File: config.mk
export PLATFORM = asap7
export DESIGN_NAME = exc_pipe_ctrl
export DESIGN_NICKNAME = d
export VERILOG_FILES = /design/src/rtl/exc_pipe_ctrl.sv
export SDC_FILE = /design/constraint.sdc
export NUM_CORES = 1
export LEC_CHECK = 0
export BUFFER_PORTS_ARGS = -buffer_cell BUFx2_ASAP7_75t_R
export CAP_MARGIN = 20
export CORE_MARGIN = 1
export CORE_UTILIZATION = 50
export CORNER = BC
export DETAILED_ROUTE_END_ITERATION = 10
export PLACE_DENSITY = 0.77
export SYNTH_ARGS = -nofsm -noshare
export SYNTH_HDL_FRONTEND = slang
export SYNTH_SLANG_ARGS = --single-unit
File: constraint.sdc
# times in ps, capacitances in fF
create_clock -name clk -period 200 [get_ports clk]
set_input_delay 10 -clock clk [delete_from_list [all_inputs] [get_ports clk]]
set_output_delay 10 -clock clk [all_outputs]
set_load 2 [all_outputs]
File: src/rtl/exc_pipe_ctrl.sv
// Exception sequencer for the 5-stage MIPS pipeline.
// Carries each instruction's ExcCode from D to M; the earliest detected code wins.
// Commits exceptions, interrupts and ERET in M.
// Drives flush, PC redirect and EPC/EXL control toward CP0.
module exc_pipe_ctrl #(
    parameter int                CODE_W   = 5,
    parameter logic [CODE_W-1:0] INT_CODE = '0,
    parameter logic [CODE_W-1:0] RI_CODE  = CODE_W'(10)
) (
    input  logic              clk,
    input  logic              reset,
    input  logic              stall,
    input  logic              fetch_vld,
    input  logic [CODE_W-1:0] exc_F,
    input  logic [CODE_W-1:0] exc_D,
    input  logic [CODE_W-1:0] exc_E,
    input  logic              eret_M,
    input  logic              int_pend,
    output logic              flush,
    output logic              exc_take,
    output logic [CODE_W-1:0] exc_code,
    output logic              epc_we,
    output logic              eret_take,
    output logic              redirect,
    output logic              redir_epc,
    output logic              exl
);

    localparam logic STATE_RUN = 1'b0;
    localparam logic STATE_EXL = 1'b1;

    logic [CODE_W-1:0] code_d_q, code_d_d;
    logic [CODE_W-1:0] code_e_q, code_e_d;
    logic [CODE_W-1:0] code_m_q, code_m_d;
    logic              vld_d_q, vld_d_d;
    logic              vld_e_q, vld_e_d;
    logic              vld_m_q, vld_m_d;
    logic              state_q, state_d;

    logic              int_hit;
    logic              sync_hit;
    logic              bad_eret;
    logic              take;
    logic              eret_hit;

    // Commit decision for the instruction in M; bubbles never commit anything.
    always_comb begin
        int_hit  = vld_m_q & int_pend & (state_q == STATE_RUN);
        sync_hit = vld_m_q & (code_m_q != '0);
        bad_eret = vld_m_q & eret_M & (state_q == STATE_RUN) & ~sync_hit;
        take     = int_hit | sync_hit | bad_eret;
        eret_hit = vld_m_q & eret_M & (state_q == STATE_EXL) & ~sync_hit & ~int_hit;

        // Interrupt outranks a synchronous code; a synchronous code outranks the ERET itself.
        exc_code = '0;
        if (int_hit) begin
            exc_code = INT_CODE;
        end else if (sync_hit) begin
            exc_code = code_m_q;
        end else if (bad_eret) begin
            exc_code = RI_CODE;
        end

        exc_take  = take;
        epc_we    = take & (state_q == STATE_RUN);
        eret_take = eret_hit;
        flush     = take | eret_hit;
        redirect  = take | eret_hit;
        redir_epc = eret_hit;
        exl       = (state_q == STATE_EXL);
    end

    // Stage advance: flush empties everything and beats stall; stall holds D and bubbles E.
    always_comb begin
        code_d_d = exc_F;
        vld_d_d  = fetch_vld;
        code_e_d = (code_d_q != '0) ? code_d_q : exc_D;
        vld_e_d  = vld_d_q;
        code_m_d = (code_e_q != '0) ? code_e_q : exc_E;
        vld_m_d  = vld_e_q;
        if (flush) begin
            code_d_d = '0;
            vld_d_d  = 1'b0;
            code_e_d = '0;
            vld_e_d  = 1'b0;
            code_m_d = '0;
            vld_m_d  = 1'b0;
        end else if (stall) begin
            code_d_d = code_d_q;
            vld_d_d  = vld_d_q;
            code_e_d = '0;
            vld_e_d  = 1'b0;
        end
    end

    // Handler state: any take enters (or stays in) EXL, a committed ERET returns to RUN.
    always_comb begin
        state_d = state_q;
        if (take) begin
            state_d = STATE_EXL;
        end else if (eret_hit) begin
            state_d = STATE_RUN;
        end
    end

    // State registers with synchronous reset that discards every pending code.
    always_ff @(posedge clk) begin
        if (reset) begin
            code_d_q <= '0;
            code_e_q <= '0;
            code_m_q <= '0;
            vld_d_q  <= 1'b0;
            vld_e_q  <= 1'b0;
            vld_m_q  <= 1'b0;
            state_q  <= STATE_RUN;
        end else begin
            code_d_q <= code_d_d;
            code_e_q <= code_e_d;
            code_m_q <= code_m_d;
            vld_d_q  <= vld_d_d;
            vld_e_q  <= vld_e_d;
            vld_m_q  <= vld_m_d;
            state_q  <= state_d;
        end
    end

endmodule

## Word-level counts from Yosys, hierarchy flattened

Index checks and enable logic that the tools add are counted.

| operators by class | value |
|---|---|
| $lt $le $gt $ge | 0 |
| reductions and logical operators | 6 |
| muxes and demuxes | 7 |
| multiply operators | 0 |
| eq/ne operators | 0 |
| shift-type cells | 0 |
| bitwise gates (word level) | 16 |
| divide/modulo/power cells | 0 |
| $add $sub $neg | 0 |

Operator list:

| operator | number |
|---|---|
| two-way mux 5 bit | 4 |
| nonzero test 5 bit | 3 |
| AND 1 bit | 10 |
| two-way mux 4 bit | 1 |
| NOT 1 bit | 3 |
| bitwise OR 1 bit | 3 |
| OR reduction 3 bit | 1 |
| two-way mux 1 bit | 2 |
| nonzero test 2 bit | 1 |
| OR reduction 2 bit | 1 |

| storage, ports and cells | value |
|---|---|
| input bits | 21 |
| memory bits (read-only) | 0 |
| memories kept | 0 |
| output and inout port bits | 12 |
| memory bits (writable) | 0 |
| latch bits | 0 |
| bits in registers | 19 |
| logic and storage cells | 36 |

## Logic depth before layout (Yosys ltp)

| depth | value |
|---|---|
| depth after elaboration | 7 |
| depth in mapped cells | 6 |
| depth with buffers taken out | 3 |

## Worst setup path before layout

OpenSTA, ideal clock, no wires.

| path | value |
|---|---|
| kind | flip-flop to output port |
| start point | register code_m_q[3] |
| end point | output redirect |
| cell stages (with the launch flop) | 6 |
| slack | 39.3 ps |
| path buffers | 2 |
| required time | 190.0 ps |
| arrival time | 150.7 ps |
| cell sequence | DFFHQNx1 AND5x2 AND4x2 BUFx3 OR2x2 BUFx2 |

| between the ends | value |
|---|---|
| longest elaborated chain between the ends | 6 |
| elaborated cells on any way between the ends | 9 |
| those cells by class | 8 x bitwise; 1 x reduce/logical |

RTL lines:

| element | line | RTL |
|---|---|---|
| start, declared | 34 | `logic [CODE_W-1:0] code_m_q, code_m_d;` |
| start signal, assigned | 119 | `code_m_q <= code_m_d;` |
| nonzero test 5 bit | 49 | `sync_hit = vld_m_q & (code_m_q != '0);` |
| AND 1 bit | 49 |  |
| NOT 1 bit | 52 | `eret_hit = vld_m_q & eret_M & (state_q == STATE_EXL) & ~sync_hit & ~int_hit;` |
| AND 1 bit (2 in a row) | 52 |  |
| named net eret_take | 23 | `output logic eret_take,` |
| bitwise OR 1 bit | n/a |  |
| end, declared | 24 | `output logic redirect,` |

The timed path passes the listed nets, and every way through them passes these cells.

## Worst setup path in the final report

| path | value |
|---|---|
| start point | register code_m_q[3] |
| end point | output flush |

| between the ends | value |
|---|---|
| longest elaborated chain between the ends | 6 |
| elaborated cells on any way between the ends | 9 |
| those cells by class | 8 x bitwise; 1 x reduce/logical |

RTL lines:

| element | line | RTL |
|---|---|---|
| nonzero test 5 bit * | 49 |  |
| AND 1 bit * | 49 |  |
| NOT 1 bit | 50, 52 |  |
| AND 1 bit (on tied branches) | 50, 52 |  |
| bitwise OR 1 bit or AND 1 bit (tied branches) | 51, 52 |  |
| bitwise OR 1 bit * | 67 | `flush = take \| eret_hit;` |
| end, declared | 19 | `output logic flush,` |

Every way passes the cells marked *; elsewhere a longest branch is shown, timed or not.

==> results.md <==
* Num CTS Buffers at 3
* Area share of the largest cell type after synthesis at 0.439
* Share of cells above drive strength 1 at 0.544
* Port bufs at 32
* Residual antenna-violating net count after detailed routing at 0
* Unrepaired setup endpoints after global routing: no
* M2 Routed Length at 70 microns
* GP Congestion at ~0.48
* Top cells by area, synth: DFFHQNx1_ASAP7_75t_R 44%, AO21x1_ASAP7_75t_R 8.3%, AND2x2_ASAP7_75t_R 6.2%
* Post-synthesis instance area at about 13 sq um
* Static power due to leakage at 9.63 nW
* # nets final at about 160
* M4 Routed Length at 22 microns
* Cell at the root of the clock tree: BUFx2_ASAP7_75t_R
* DRC at 0
* Setup Crit Path Kind: reg -> out
* Number of DRC markers in iteration 0 at 5
* Maximum frequency from static timing analysis at ~5200 MHz
* Fraction of registers with async set or reset after synthesis at 0
* Final-report hold violation count at 1
* Std cell rows at 18
* #FFs+latches synth at 19
* First-pass GRT wire length at between 300 and 400 microns
* Area grow syn2layout at 29.5%
* Finished Core Util at 0.676
* Global-route congestion overflow total at 0
* Main flop type after synthesis: DFFHQNx1_ASAP7_75t_R
* Max Slew Vio Count at 0
* Area of the multi-input gates at 5.76 sq um
* Kind of end point of the critical path: output pin
* Count of placed standard cells including taps at 159
* Maximum clock insertion buffer count at 2
* Peak supply drop at 6.35 mV
* Number of max-capacitance violations reported at 0
* Yosys warnings at 1
* Number of iterations in the first detailed-routing pass at 3
* Wirelength, routed at 204 microns
* Detail-routed via count per cell at 5.22
* M3 wire length at ~100 microns
* Failing checks: hold timing
* Cell-by-cell listing of the critical path: AND5x2 -> AND4x2 -> OR2x2 -> BUFx2
* Insertion delay of the later-clocked pin in the worst-skew pair at between 30 and 40 ps
* Worst-Margin Slew at 55.1 ps
* Most area-hungry cell type in the Yosys netlist: DFFHQNx1_ASAP7_75t_R
* Worst hold-check path type: in -> reg
* Peak per-stage delay on the critical path at about 45 ps
* Die Wd at 7.02 microns
* Io pins at 33
* Core box area at 24.1 sq um
* Pin count of the biggest net entering global routing at 19
* Setup TNS Final at 0 ps
* Worst path top cell family by delay: simple AND/OR/NAND/NOR gates
* Initial Utilization at 0.522
* Count of cells resized by post-cts repair at 0
* Endpoint required time on the critical path at between 150 and 200 ps
* Fin cells at between 150 and 200
* Sequential area share after synthesis at 0.439
* Routed via count at about 900
* Clk slew on worst S/H paths at approximately 23 ps
* Vias in the first global route at ~990
* Maximum fanout along the worst path at 5
* Arrival @ worst endpoint at 182 ps
* Register area at ~5.5 sq um
* Synthesized netlist net count at ~120
* Cell with the biggest individual delay on the critical path: DFFHQNx1_ASAP7_75t_R
* Count of unique library cells instantiated by Yosys at 21
* Clock tree from TritonCTS: built
* Cell count after synthesis at 98
* Time the final worst path needs with I/O delays and setup at about 190 ps
* Rel. slew slack at 0.828
* Layout filler cell count at between 100 and 150
* Hold_ws at -0.188 ps
* Height of the chip at 7.02 microns
* Total Die Area at 49.3 sq um
* Average instance area after synthesis at between 0.1 and 0.15 sq um
* Max Clock Skew at approximately 2.7 ps
* Final-report setup violation count at 0
* Final antenna diode count at 0
* Top cells by count, synth: 19 x DFFHQNx1_ASAP7_75t_R, 16 x INVx1_ASAP7_75t_R, 12 x AO21x1_ASAP7_75t_R
* TritonCTS sink count at 19
* Hpwl dp at 167 microns
* Number of H-tree branching levels at 1
* WL per Instance at 1.19 microns
* Final cycle utilization of the critical path at 0.959
* Status: finished with violations
* Crit path buf inv count at 1
* Most common cell in the synthesized netlist: DFFHQNx1_ASAP7_75t_R
* Startpoint type of the worst setup path: register
* Overall track demand over capacity in global routing at 0.0578
* Cell Pwr Density at roughly 19000 nW/um^2
## cell type report
type,instances,area share
Multi-Input combinational cell,56,0.353
Clock buffer,4,0.0179
Sequential cell,19,0.339
Timing Repair Buffer,41,0.183
Inverter,16,0.0429
Tap cell,36,0.0643
## logic make-up (layout without fill, tap and decap cells)
family	count (synthesis)	after routing	share of synthesized area
AO/OA/AOI/OAI	25	25	0.209
buffers and inverters	23	61	0.104
flip-flops	19	19	0.439
AND/OR/NAND/NOR	31	31	0.247
## cells in the final DEF, fill, tap and decap left out
cell,count
OAI21x1_ASAP7_75t_R,2
AND2x2_ASAP7_75t_R,9
AOI211x1_ASAP7_75t_R,1
INVx1_ASAP7_75t_R,16
DFFHQNx1_ASAP7_75t_R,19
NOR2x1_ASAP7_75t_R,3
OA211x2_ASAP7_75t_R,5
AO22x2_ASAP7_75t_R,1
AND5x2_ASAP7_75t_R,1
BUFx2_ASAP7_75t_R,45
AOI21x1_ASAP7_75t_R,3
OA21x2_ASAP7_75t_R,1
AND3x2_ASAP7_75t_R,3
OR2x2_ASAP7_75t_R,8
AND4x2_ASAP7_75t_R,1
AO21x1_ASAP7_75t_R,12
AND5x1_ASAP7_75t_R,2
NAND3x1_ASAP7_75t_R,1
AND3x1_ASAP7_75t_R,3
## routing by layer
layer,track usage,part of all wire
M5,0.0293,0.049
M3,0.123,0.50
M4,0.0303,0.11
M2,0.101,0.34
M7,0,0
M6,0,0
## worst paths after layout
kind | startpoint | end | slack, ps | cells after the start
max | code_m_q[3]$_SDFF_PP0_ | flush | 8 | 4
max reg2reg | code_m_q[3]$_SDFF_PP0_ | code_e_q[3]$_SDFF_PP0_ | 48 | 3
min reg2reg | vld_d_q$_SDFFE_PP0N_ | vld_e_q$_SDFF_PP0_ | 42 | 2
min | exc_E[4] | code_m_q[4]$_SDFF_PP0_ | -0.2 | 3
## tightest hold or removal path: stages
cell,delay [ps]
BUFx2_ASAP7_75t_R,11
AO21x1_ASAP7_75t_R,13
AND2x2_ASAP7_75t_R,13
## state kept, by name (all words and copies together) (netlist names)
register  count
code_d_q      5
code_e_q      5
code_m_q      5
exl           1
vld_d_q       1
vld_e_q       1
vld_m_q       1
## power by group
part	internal, mW	switching (mW)
clock network	0.0268	0.0424
registers	0.158	0.00786
logic	0.0387	0.0287
## through the flow
step	setup slack (ps)	cell area, sq um	power (mW)
after floorplan	39.3	12.6	0.222
after global placement	47.2	15.4	0.234
after detailed placement	46.0	15.4	0.235
after CTS	8.85	16.3	0.303
after global routing	4.95	16.3	0.311
final	8.27	16.3	0.302
## repair_timing
action / in CTS / in global routing
setup buffers: 0 / 0
hold endpoints to repair: 8 / 1
hold buffers: 8 / 1
Power figures use the tool's default switching activity.
